`config.mk`:
```
export PLATFORM = asap7
export DESIGN_NAME = mine_placer
export DESIGN_NICKNAME = d
export VERILOG_FILES = /design/src/rtl/mine_placer_pkg.sv /design/src/rtl/mine_placer_lfsr16.sv /design/src/rtl/mine_placer.sv
export SDC_FILE = /design/constraint.sdc
export NUM_CORES = 1
export LEC_CHECK = 0
export ABC_AREA = 1
export BUFFER_PORTS_ARGS = -buffer_cell BUFx3_ASAP7_75t_R
export CAP_MARGIN = 20
export CORE_UTILIZATION = 35
export CORNER = BC
export DETAILED_ROUTE_END_ITERATION = 6
export PLACE_DENSITY = 0.56
export SETUP_SLACK_MARGIN = 30.0
export SKIP_CTS_REPAIR_TIMING = 1
export SLEW_MARGIN = 15
export SYNTH_ARGS = -nofsm -noshare
export SYNTH_HDL_FRONTEND = slang
export SYNTH_SLANG_ARGS = --single-unit
```
`constraint.sdc`:
```
# times in ps, capacitances in fF
create_clock -name clk -period 203 [get_ports clk]
set_clock_uncertainty 10 [all_clocks]
set_input_delay 20.3 -clock clk [delete_from_list [all_inputs] [get_ports clk]]
set_output_delay 20.3 -clock clk [all_outputs]
set_load 0.5 [all_outputs]
```
`src/rtl/mine_placer_pkg.sv`:
```
// Shared definitions for the mine placer: FSM state encoding and the LFSR step.
package mine_placer_pkg;

  typedef enum logic [2:0] {
    IDLE  = 3'd0,
    CLEAR = 3'd1,
    PICK  = 3'd2,
    CHECK = 3'd3,
    WRITE = 3'd4,
    INC   = 3'd5,
    DONE  = 3'd6
  } state_t;

  // Fibonacci LFSR, taps 16,14,13,11, shifting towards the MSB.
  function automatic logic [15:0] lfsr_step(input logic [15:0] q);
    return {q[14:0], q[15] ^ q[13] ^ q[12] ^ q[10]};
  endfunction

endpackage

```
`src/rtl/mine_placer_lfsr16.sv`:
```
// Free-running 16-bit LFSR; an all-zero state (which would lock up) reloads the seed.
module lfsr16
  import mine_placer_pkg::*;
(
  input  logic        clk,
  input  logic        reset,
  input  logic [15:0] seed,
  output logic [15:0] q
);

  always_ff @(posedge clk or negedge reset) begin
    if (!reset) begin
      q <= seed;
    end else if (q == 16'd0) begin
      q <= seed;
    end else begin
      q <= lfsr_step(q);
    end
  end

endmodule

```
`src/rtl/mine_placer.sv`:
```
// Clears the board, then places NUM_MINES distinct random mines (never on the safe cell)
// and strobes incAdjacent once per mine so Board accumulates neighbour counts.
module mine_placer
  import mine_placer_pkg::*;
#(
  parameter int          WIDTH     = 8,
  parameter int          HEIGHT    = 8,
  parameter int          BUS_WIDTH = 8,
  parameter int          NUM_MINES = 10,
  parameter logic [15:0] SEED      = 16'hACE1
) (
  input  logic                       clk,
  input  logic                       reset,
  input  logic                       start,
  input  logic [$clog2(WIDTH)-1:0]   safeX,
  input  logic [$clog2(HEIGHT)-1:0]  safeY,
  input  logic [BUS_WIDTH-1:0]       readValue,
  output logic [$clog2(WIDTH)-1:0]   readX,
  output logic [$clog2(HEIGHT)-1:0]  readY,
  output logic                       writeEn,
  output logic                       incAdjacent,
  output logic [$clog2(WIDTH)-1:0]   writeX,
  output logic [$clog2(HEIGHT)-1:0]  writeY,
  output logic [BUS_WIDTH-1:0]       writeValue,
  output logic                       busy,
  output logic                       done
);

  localparam int XW       = $clog2(WIDTH);
  localparam int YW       = $clog2(HEIGHT);
  localparam int MINE_BIT = BUS_WIDTH - 1;
  localparam int CW       = $clog2(NUM_MINES + 1);

  localparam logic [XW-1:0]        X_LAST    = XW'(WIDTH - 1);
  localparam logic [YW-1:0]        Y_LAST    = YW'(HEIGHT - 1);
  localparam logic [CW-1:0]        CNT_LAST  = CW'(NUM_MINES - 1);
  localparam logic [BUS_WIDTH-1:0] MINE_MASK = {1'b1, {(BUS_WIDTH-1){1'b0}}};

  state_t        state, state_next;
  logic [XW-1:0] safe_x, cell_x, cand_x;
  logic [YW-1:0] safe_y, cell_y, cand_y;
  logic [CW-1:0] mine_cnt;
  logic [15:0]   lfsr_q;
  logic          clear_last;
  logic          cand_reject;
  logic          unused_lfsr;

  lfsr16 u_lfsr (
    .clk   (clk),
    .reset (reset),
    .seed  (SEED),
    .q     (lfsr_q)
  );

  assign unused_lfsr = ^lfsr_q[15:XW+YW];
  assign clear_last  = (cell_x == X_LAST) && (cell_y == Y_LAST);

  // Out-of-range tests only matter when the board is not a power of two wide/high.
  assign cand_reject = (int'(cand_x) >= WIDTH) || (int'(cand_y) >= HEIGHT) ||
                       ((cand_x == safe_x) && (cand_y == safe_y)) ||
                       readValue[MINE_BIT];

  always_ff @(posedge clk or negedge reset) begin
    if (!reset) begin
      state <= IDLE;
    end else begin
      state <= state_next;
    end
  end

  always_comb begin
    state_next  = state;
    readX       = '0;
    readY       = '0;
    writeEn     = 1'b0;
    incAdjacent = 1'b0;
    writeX      = '0;
    writeY      = '0;
    writeValue  = '0;
    done        = 1'b0;
    case (state)
      IDLE: begin
        if (start) state_next = CLEAR;
      end
      CLEAR: begin
        writeEn = 1'b1;
        writeX  = cell_x;
        writeY  = cell_y;
        if (clear_last) state_next = PICK;
      end
      PICK: state_next = CHECK;
      CHECK: begin
        readX      = cand_x;
        readY      = cand_y;
        state_next = cand_reject ? PICK : WRITE;
      end
      WRITE: begin
        // Keep the read address on the candidate so its accumulated count survives.
        readX      = cand_x;
        readY      = cand_y;
        writeEn    = 1'b1;
        writeX     = cand_x;
        writeY     = cand_y;
        writeValue = readValue | MINE_MASK;
        state_next = INC;
      end
      INC: begin
        incAdjacent = 1'b1;
        writeX      = cand_x;
        writeY      = cand_y;
        state_next  = (mine_cnt == CNT_LAST) ? DONE : PICK;
      end
      DONE: begin
        done       = 1'b1;
        state_next = IDLE;
      end
      default: state_next = IDLE;
    endcase
  end

  always_ff @(posedge clk or negedge reset) begin
    if (!reset) begin
      safe_x   <= '0;
      safe_y   <= '0;
      cell_x   <= '0;
      cell_y   <= '0;
      cand_x   <= '0;
      cand_y   <= '0;
      mine_cnt <= '0;
    end else begin
      case (state)
        IDLE: begin
          if (start) begin
            safe_x <= safeX;
            safe_y <= safeY;
            cell_x <= '0;
            cell_y <= '0;
          end
        end
        CLEAR: begin
          if (cell_x == X_LAST) begin
            cell_x <= '0;
            cell_y <= (cell_y == Y_LAST) ? '0 : cell_y + YW'(1);
          end else begin
            cell_x <= cell_x + XW'(1);
          end
        end
        PICK: begin
          cand_x <= lfsr_q[XW-1:0];
          cand_y <= lfsr_q[XW+YW-1:XW];
        end
        INC:     mine_cnt <= mine_cnt + CW'(1);
        DONE:    mine_cnt <= '0;
        default: ;
      endcase
    end
  end

  assign busy = (state != IDLE) && (state != DONE);

endmodule

```
==> run_results.csv, run 1 <==
group,metric,value,unit
outcome,outcome,"finished, violations left",
outcome,violations,"negative setup slack",
critical_path,crit_path_end_kind,"output pin",
final_layout,layout.cells.non_filler,413,
global_routing,use_m4,0.02012,
power,power,1.493,mW
timing,setup_tns,-171.3,ps
final_layout,fin_area,43.36,um^2
critical_path,r2r_cells,10,
clock_tree,cts_htree_levels,2,
global_routing,busiest_layer,"M2",
floorplan,die_y,11.40,um
final_layout,drive_above_1_share,0.3797,
critical_path,crit_start,"state[0]",
detailed_routing,routed-wl-m4,47,um
placement,gp_congestion,0.5453,
floorplan,die_w,11.40,um
critical_path,cpPeakStageDelay,59,ps
critical_path,cp_num_buf_inv,2,
floorplan,pin_count,41,
global_routing,grt_overflow,0,
logic_synthesis,syn_inst,215,
placement,place_ws,17.27,ps
timing,min_period,214.4,ps
global_routing,grt_pass1_vias,1889,
timing,drv_slew,0,
final_layout,fin_nets,361,
power,p_leak,22.96,nW
clock_tree,cts_tree,"done",
timing,fin_ws,-11.44,ps
critical_path,cp_common_cell,"BUFx3",
detailed_routing,routed_wl,615,um
placement,io_buffers,40,
global_routing,grtUsagem2,0.1392,
placement,post_dp_cell_area,38.45,um^2
placement,dpl.hpwl,433.4,um
logic_synthesis,ys_seq_elements,41,
timing,period_share,1.056,
critical_path,cp.depth,5,
critical_path,critPathKind,"flip-flop to output pin",
global_routing,grt.total_usage,0.05684,
detailed_routing,first_pass_iters,2,
critical_path,slowest_stage,"DFFASRHQNx1",
critical_path,regToRegStartpoint,"state[0]",
floorplan,row_count,34,
run,cap_violations,0,
floorplan,die_area,129.9,um^2
placement,dp.cells,365,
critical_path,critPathMaxFanout,6,
logic_synthesis,synth.avg_cell_area,0.1438,um^2
timing,max_slew_margin,0.6319,
timing,worst_slew_pin_slew,117.8,ps
detailed_routing,initialDrtViolationCount,17,
final_layout,mostFrequentLayoutCells,"BUFx3 (58), DFFASRHQNx1 (41), TIEHIx1 (41)",
global_routing,m3_usage,0.1041,
timing,holdWs,2.106,ps
floorplan,initial_core_util,0.3606,
critical_path,path_cells,"BUFx3 > AND3x4 > NOR2x2 > NOR2x1 > BUFx3",
critical_path,r2r-end,"cell_x[2]",
detailed_routing,dr_wl_m3,286,um
clock_tree,cts_root_buf,"BUFx2",
critical_path,rrSetupSlack,-3,ps
critical_path,required,173,ps
clock_tree,cts_buffers,5,
logic_synthesis,async_reset_ff_frac,1.000,
critical_path,worst_setup_path_start_kind,"flip-flop",
detailed_routing,vias_per_cell,5.470,
timing,fmaxAchievable,4.663,GHz
timing,finalSetupViolations,22,
global_routing,grt_max_degree,42,
floorplan,core_region_area,85.76,um^2
logic_synthesis,ys.flop_type,"DFFASRHQNx1",
timing,rsz0062_at_grt,"yes",
logic_synthesis,synth_cell_types,26,
detailed_routing,num_vias,2259,
detailed_routing,route.detailed.drc,0,
global_routing,grt_pass1_wl,919,um
clock_tree,ctsLongestPathBuffers,2,
critical_path,critPathArrivalTime,184,ps
critical_path,cp_top_family,"flip-flops",
logic_synthesis,seq_area_frac_synth,0.5026,
worst_hold_path,hold_class,"primary input to flip-flop",
detailed_routing,wl_per_cell,1.489,um
final_layout,syn_to_final_growth,40.22,%
final_layout,post-route-util,0.5056,
clock_tree,cts.sinks,41,
final_layout,final_common_cell,"BUFx3",
power,power_density,34430,nW/um^2
critical_path,critPathCapture,"readX[0]",
clock_tree,clk_pin_slew,30,ps
detailed_routing,drt.antenna.violating_nets,0,
clock_tree,clk_latency,41,ps
power,vdd_drop_max,7.718,mV
logic_synthesis,syn_area,30.92,um^2
logic_synthesis,ys_warn_count,1,
detailed_routing,m2Wirelength,266,um
timing,hold_viol,0,
final_layout,antenna_cells,0,
-- routing by layer --
layer | vias to the layer above | part of all wire
M1 | 901 | -
M2 | 1257 | 0.43
M3 | 82 | 0.47
M4 | 19 | 0.076
M5 | 0 | 0.023
M6 | 0 | 0
M7 | - | 0
-- worst reg2reg max path: stages (launching register included) --
cell	delay [ps]
DFFASRHQNx1	58
BUFx3	21
NOR2x2	11
NAND2x2	12
BUFx3	15
BUFx3	13
NAND2x1	6
INVx1	10
NOR2x1	14
AO21x1	21
INVx2	5
-- layout make-up --
type	instances	area (um^2)
multi-input cells	133	13.88
tie cells	41	1.793
repair buffers	90	8.063
clock inverters	3	0.2479
flip-flops and latches	41	15.54
clock buffers	5	0.3645
fillers	479	42.40
inverters	32	1.487
well taps	68	1.983
-- power by group --
group | internal, mW | switching (mW) | total (mW)
sequential | 0.364 | 0.0877 | 0.452
clock | 0.0438 | 0.111 | 0.155
combinational | 0.492 | 0.394 | 0.886
-- state kept, by name, summed over array words and instances, names as in the netlist --
name and cells:
u_lfsr.q 16, mine_cnt 4, cand_x 3, cand_y 3
cell_x 3, cell_y 3, safe_x 3, safe_y 3
state 3
-- logic make-up (layout without fill, tap and decap cells) --
family / Yosys count / after routing / share of synthesized area
buffers and inverters: 40 / 130 / 0.06789
DFF: 41 / 41 / 0.5026
xor gates and xnor gates: 10 / 10 / 0.05186
other: 1 / 41 / 0.001414
and+or+nand+nor: 83 / 83 / 0.2466
AOI/OAI and AO/OA: 40 / 40 / 0.1297
-- synthesized netlist by cell type (all sizes together) (4+ instances only) --
cell       count  share of area
AND3          15          0.042
AND4           5          0.017
AO21          21          0.060
AO32           5          0.019
AOI21          4          0.015
BUF            8          0.021
DFFASRHQN     41           0.50
INV           32          0.047
NAND2         22          0.064
NOR2          34           0.10
OA21           4          0.013
OAI21          6          0.023
XNOR2          4          0.021
XOR2           6          0.031
-- worst min-delay path by stage --
stage,endpoint,cells past startpoint,start,slack [ps]
5_1_grt,safe_y[2],4,safeY[2],-0.2
2_1_floorplan,u_lfsr.q[0],0,reset,-15
6_report,safe_x[0],4,safeX[0],2
3_3_place_gp,safe_x[2],2,safeX[2],24
4_1_cts,safe_y[0],2,safeY[0],-23
3_5_place_dp,safe_y[0],2,safeY[0],24
No activity file was read; power rests on OpenSTA's default activity.
==> run 2: changes to the inputs <==
REMOVE_ABC_BUFFERS = 1   (was not set)
==> run_results.csv, run 2 (same netlist as run 1, synthesis figures left out) <==
group,metric,value,unit
placement,dpl.hpwl,446.1,um
detailed_routing,first_pass_iters,3,
power,vdd_drop_max,8.030,mV
power,power,1.543,mW
clock_tree,cts_buffers,5,
final_layout,fin_nets,367,
global_routing,grt_overflow,0,
critical_path,critPathArrivalTime,186,ps
detailed_routing,initialDrtViolationCount,21,
critical_path,r2r_cells,10,
clock_tree,cts_htree_levels,2,
global_routing,grt_max_degree,42,
outcome,violations,"negative setup slack",
run,cap_violations,0,
clock_tree,clk_latency,40,ps
floorplan,pin_count,41,
critical_path,critPathCapture,"writeValue[4]",
final_layout,top_regs,"u_lfsr.q (16), mine_cnt (4)",
global_routing,grt_pass1_vias,1983,
detailed_routing,num_vias,2347,
final_layout,regMostFlops,"u_lfsr.q",
final_layout,syn_to_final_growth,41.87,%
final_layout,largest_reg_flops,16,
timing,min_period,216.4,ps
detailed_routing,route.detailed.drc,0,
floorplan,initial_core_util,0.3606,
critical_path,critPathKind,"flip-flop to output pin",
global_routing,grt.total_usage,0.05759,
clock_tree,cts_root_buf,"BUFx2",
clock_tree,ctsLongestPathBuffers,2,
final_layout,antenna_cells,0,
floorplan,die_y,11.40,um
placement,io_buffers,40,
detailed_routing,routed-wl-m4,44,um
floorplan,core_region_area,85.76,um^2
global_routing,grt_pass1_wl,937,um
floorplan,die_area,129.9,um^2
placement,gp_congestion,0.5515,
clock_tree,cts_tree,"done",
detailed_routing,vias_per_cell,5.601,
final_layout,drive_above_1_share,0.3875,
detailed_routing,wl_per_cell,1.525,um
critical_path,regToRegStartpoint,"state[1]",
timing,hold_viol,0,
critical_path,worst_setup_path_start_kind,"flip-flop",
power,p_leak,23.69,nW
critical_path,r2r-end,"cell_x[2]",
final_layout,fillers,472,
outcome,outcome,"finished, violations left",
timing,finalSetupViolations,22,
clock_tree,cts.sinks,41,
floorplan,die_w,11.40,um
timing,rsz0062_at_grt,"yes",
power,power_density,35170,nW/um^2
timing,drv_slew,0,
critical_path,crit_start,"state[2]",
final_layout,final_common_cell,"BUFx3",
detailed_routing,dr_wl_m3,323,um
timing,worst_slew_pin_slew,110.4,ps
detailed_routing,drt.antenna.violating_nets,0,
timing,max_slew_margin,0.6550,
detailed_routing,routed_wl,639,um
timing,holdWs,0.6114,ps
timing,fmaxAchievable,4.620,GHz
floorplan,row_count,34,
critical_path,critPathMaxFanout,8,
critical_path,required,173,ps
clock_tree,clk_pin_slew,29,ps
timing,fin_ws,-13.45,ps
critical_path,rrSetupSlack,-2,ps
critical_path,crit_path_end_kind,"output pin",
detailed_routing,m2Wirelength,249,um
timing,period_share,1.066,
final_layout,mostFrequentLayoutCells,"BUFx3 (67), DFFASRHQNx1 (41), TIEHIx1 (41)",
worst_hold_path,hold_class,"primary input to async pin",
==> run 2: cell count changes in the layout (fill, tap and decap cells not counted), moves of 2 or more <==
cell	change
AND3x2	+2
AND3x4	-2
BUFx2	-4
BUFx3	+9
==> run 2: per-stage QoR <==
stage	worst slack (ps)	std cells	utilization	cell area, um^2	TNS (ps)
floorplan	-4.014	247	-	32.03	-4.014
global placement	19.11	369	0.4524	38.80	0
detailed placement	18.46	369	0.4524	38.80	0
CTS	-30.39	377	0.4606	39.50	-534.4
global route	-20.04	419	0.5116	43.87	-312.2
finish	-13.45	419	0.5116	43.87	-175.9
==> run 2: routing by layer <==
layer | track usage | vias to the layer above | share of wire
M7 | 0 | - | 0
M6 | 0 | 0 | 0
M5 | 0.01887 | 0 | 0.033
M4 | 0.01533 | 25 | 0.069
M3 | 0.1156 | 102 | 0.51
M2 | 0.1311 | 1307 | 0.39
M1 | - | 913 | -
==> run 2: worst max-delay path, stage by stage, from the launching register on <==
cell	delay [ps]
DFFASRHQNx1	50
BUFx3	20
BUFx6f	14
NOR2x2	13
BUFx6f	17
AND3x1	18
BUFx3	12
==> run 2: worst min-delay path by stage <==
| stage | endpoint | slack [ps] | depth (start not counted) |
|---|---|---|---|
| detailed placement | safe_y[0] | 24 | 2 |
| CTS | safe_x[1] | -22 | 2 |
| floorplan | u_lfsr.q[0] | -15 | 0 |
| global route | u_lfsr.q[15] | 0.8 | 4 |
| finish | u_lfsr.q[15] | 0.6 | 4 |
| global placement | safe_x[1] | 24 | 2 |
==> run 2: layout make-up <==
class | instances | area (um^2) | area share
tie | 41 | 1.793 | 0.04088
clock inverter | 2 | 0.1604 | 0.003656
tap | 68 | 1.983 | 0.04520
sequential | 41 | 15.54 | 0.3543
inverter | 32 | 1.473 | 0.03357
timing repair buffer | 96 | 8.704 | 0.1984
multi-input combinational | 133 | 13.68 | 0.3117
clock buffer | 6 | 0.5395 | 0.01230
==> run 2: power breakdown <==
part / total [mW] / switching, mW / internal [mW] / leakage [nW]
Sequential: 0.445 / 0.0805 / 0.364 / 4.68
Combinational: 0.929 / 0.411 / 0.517 / 18.5
Clock: 0.170 / 0.108 / 0.0619 / 0.484
Total: 1.54 / 0.600 / 0.943 / 23.7
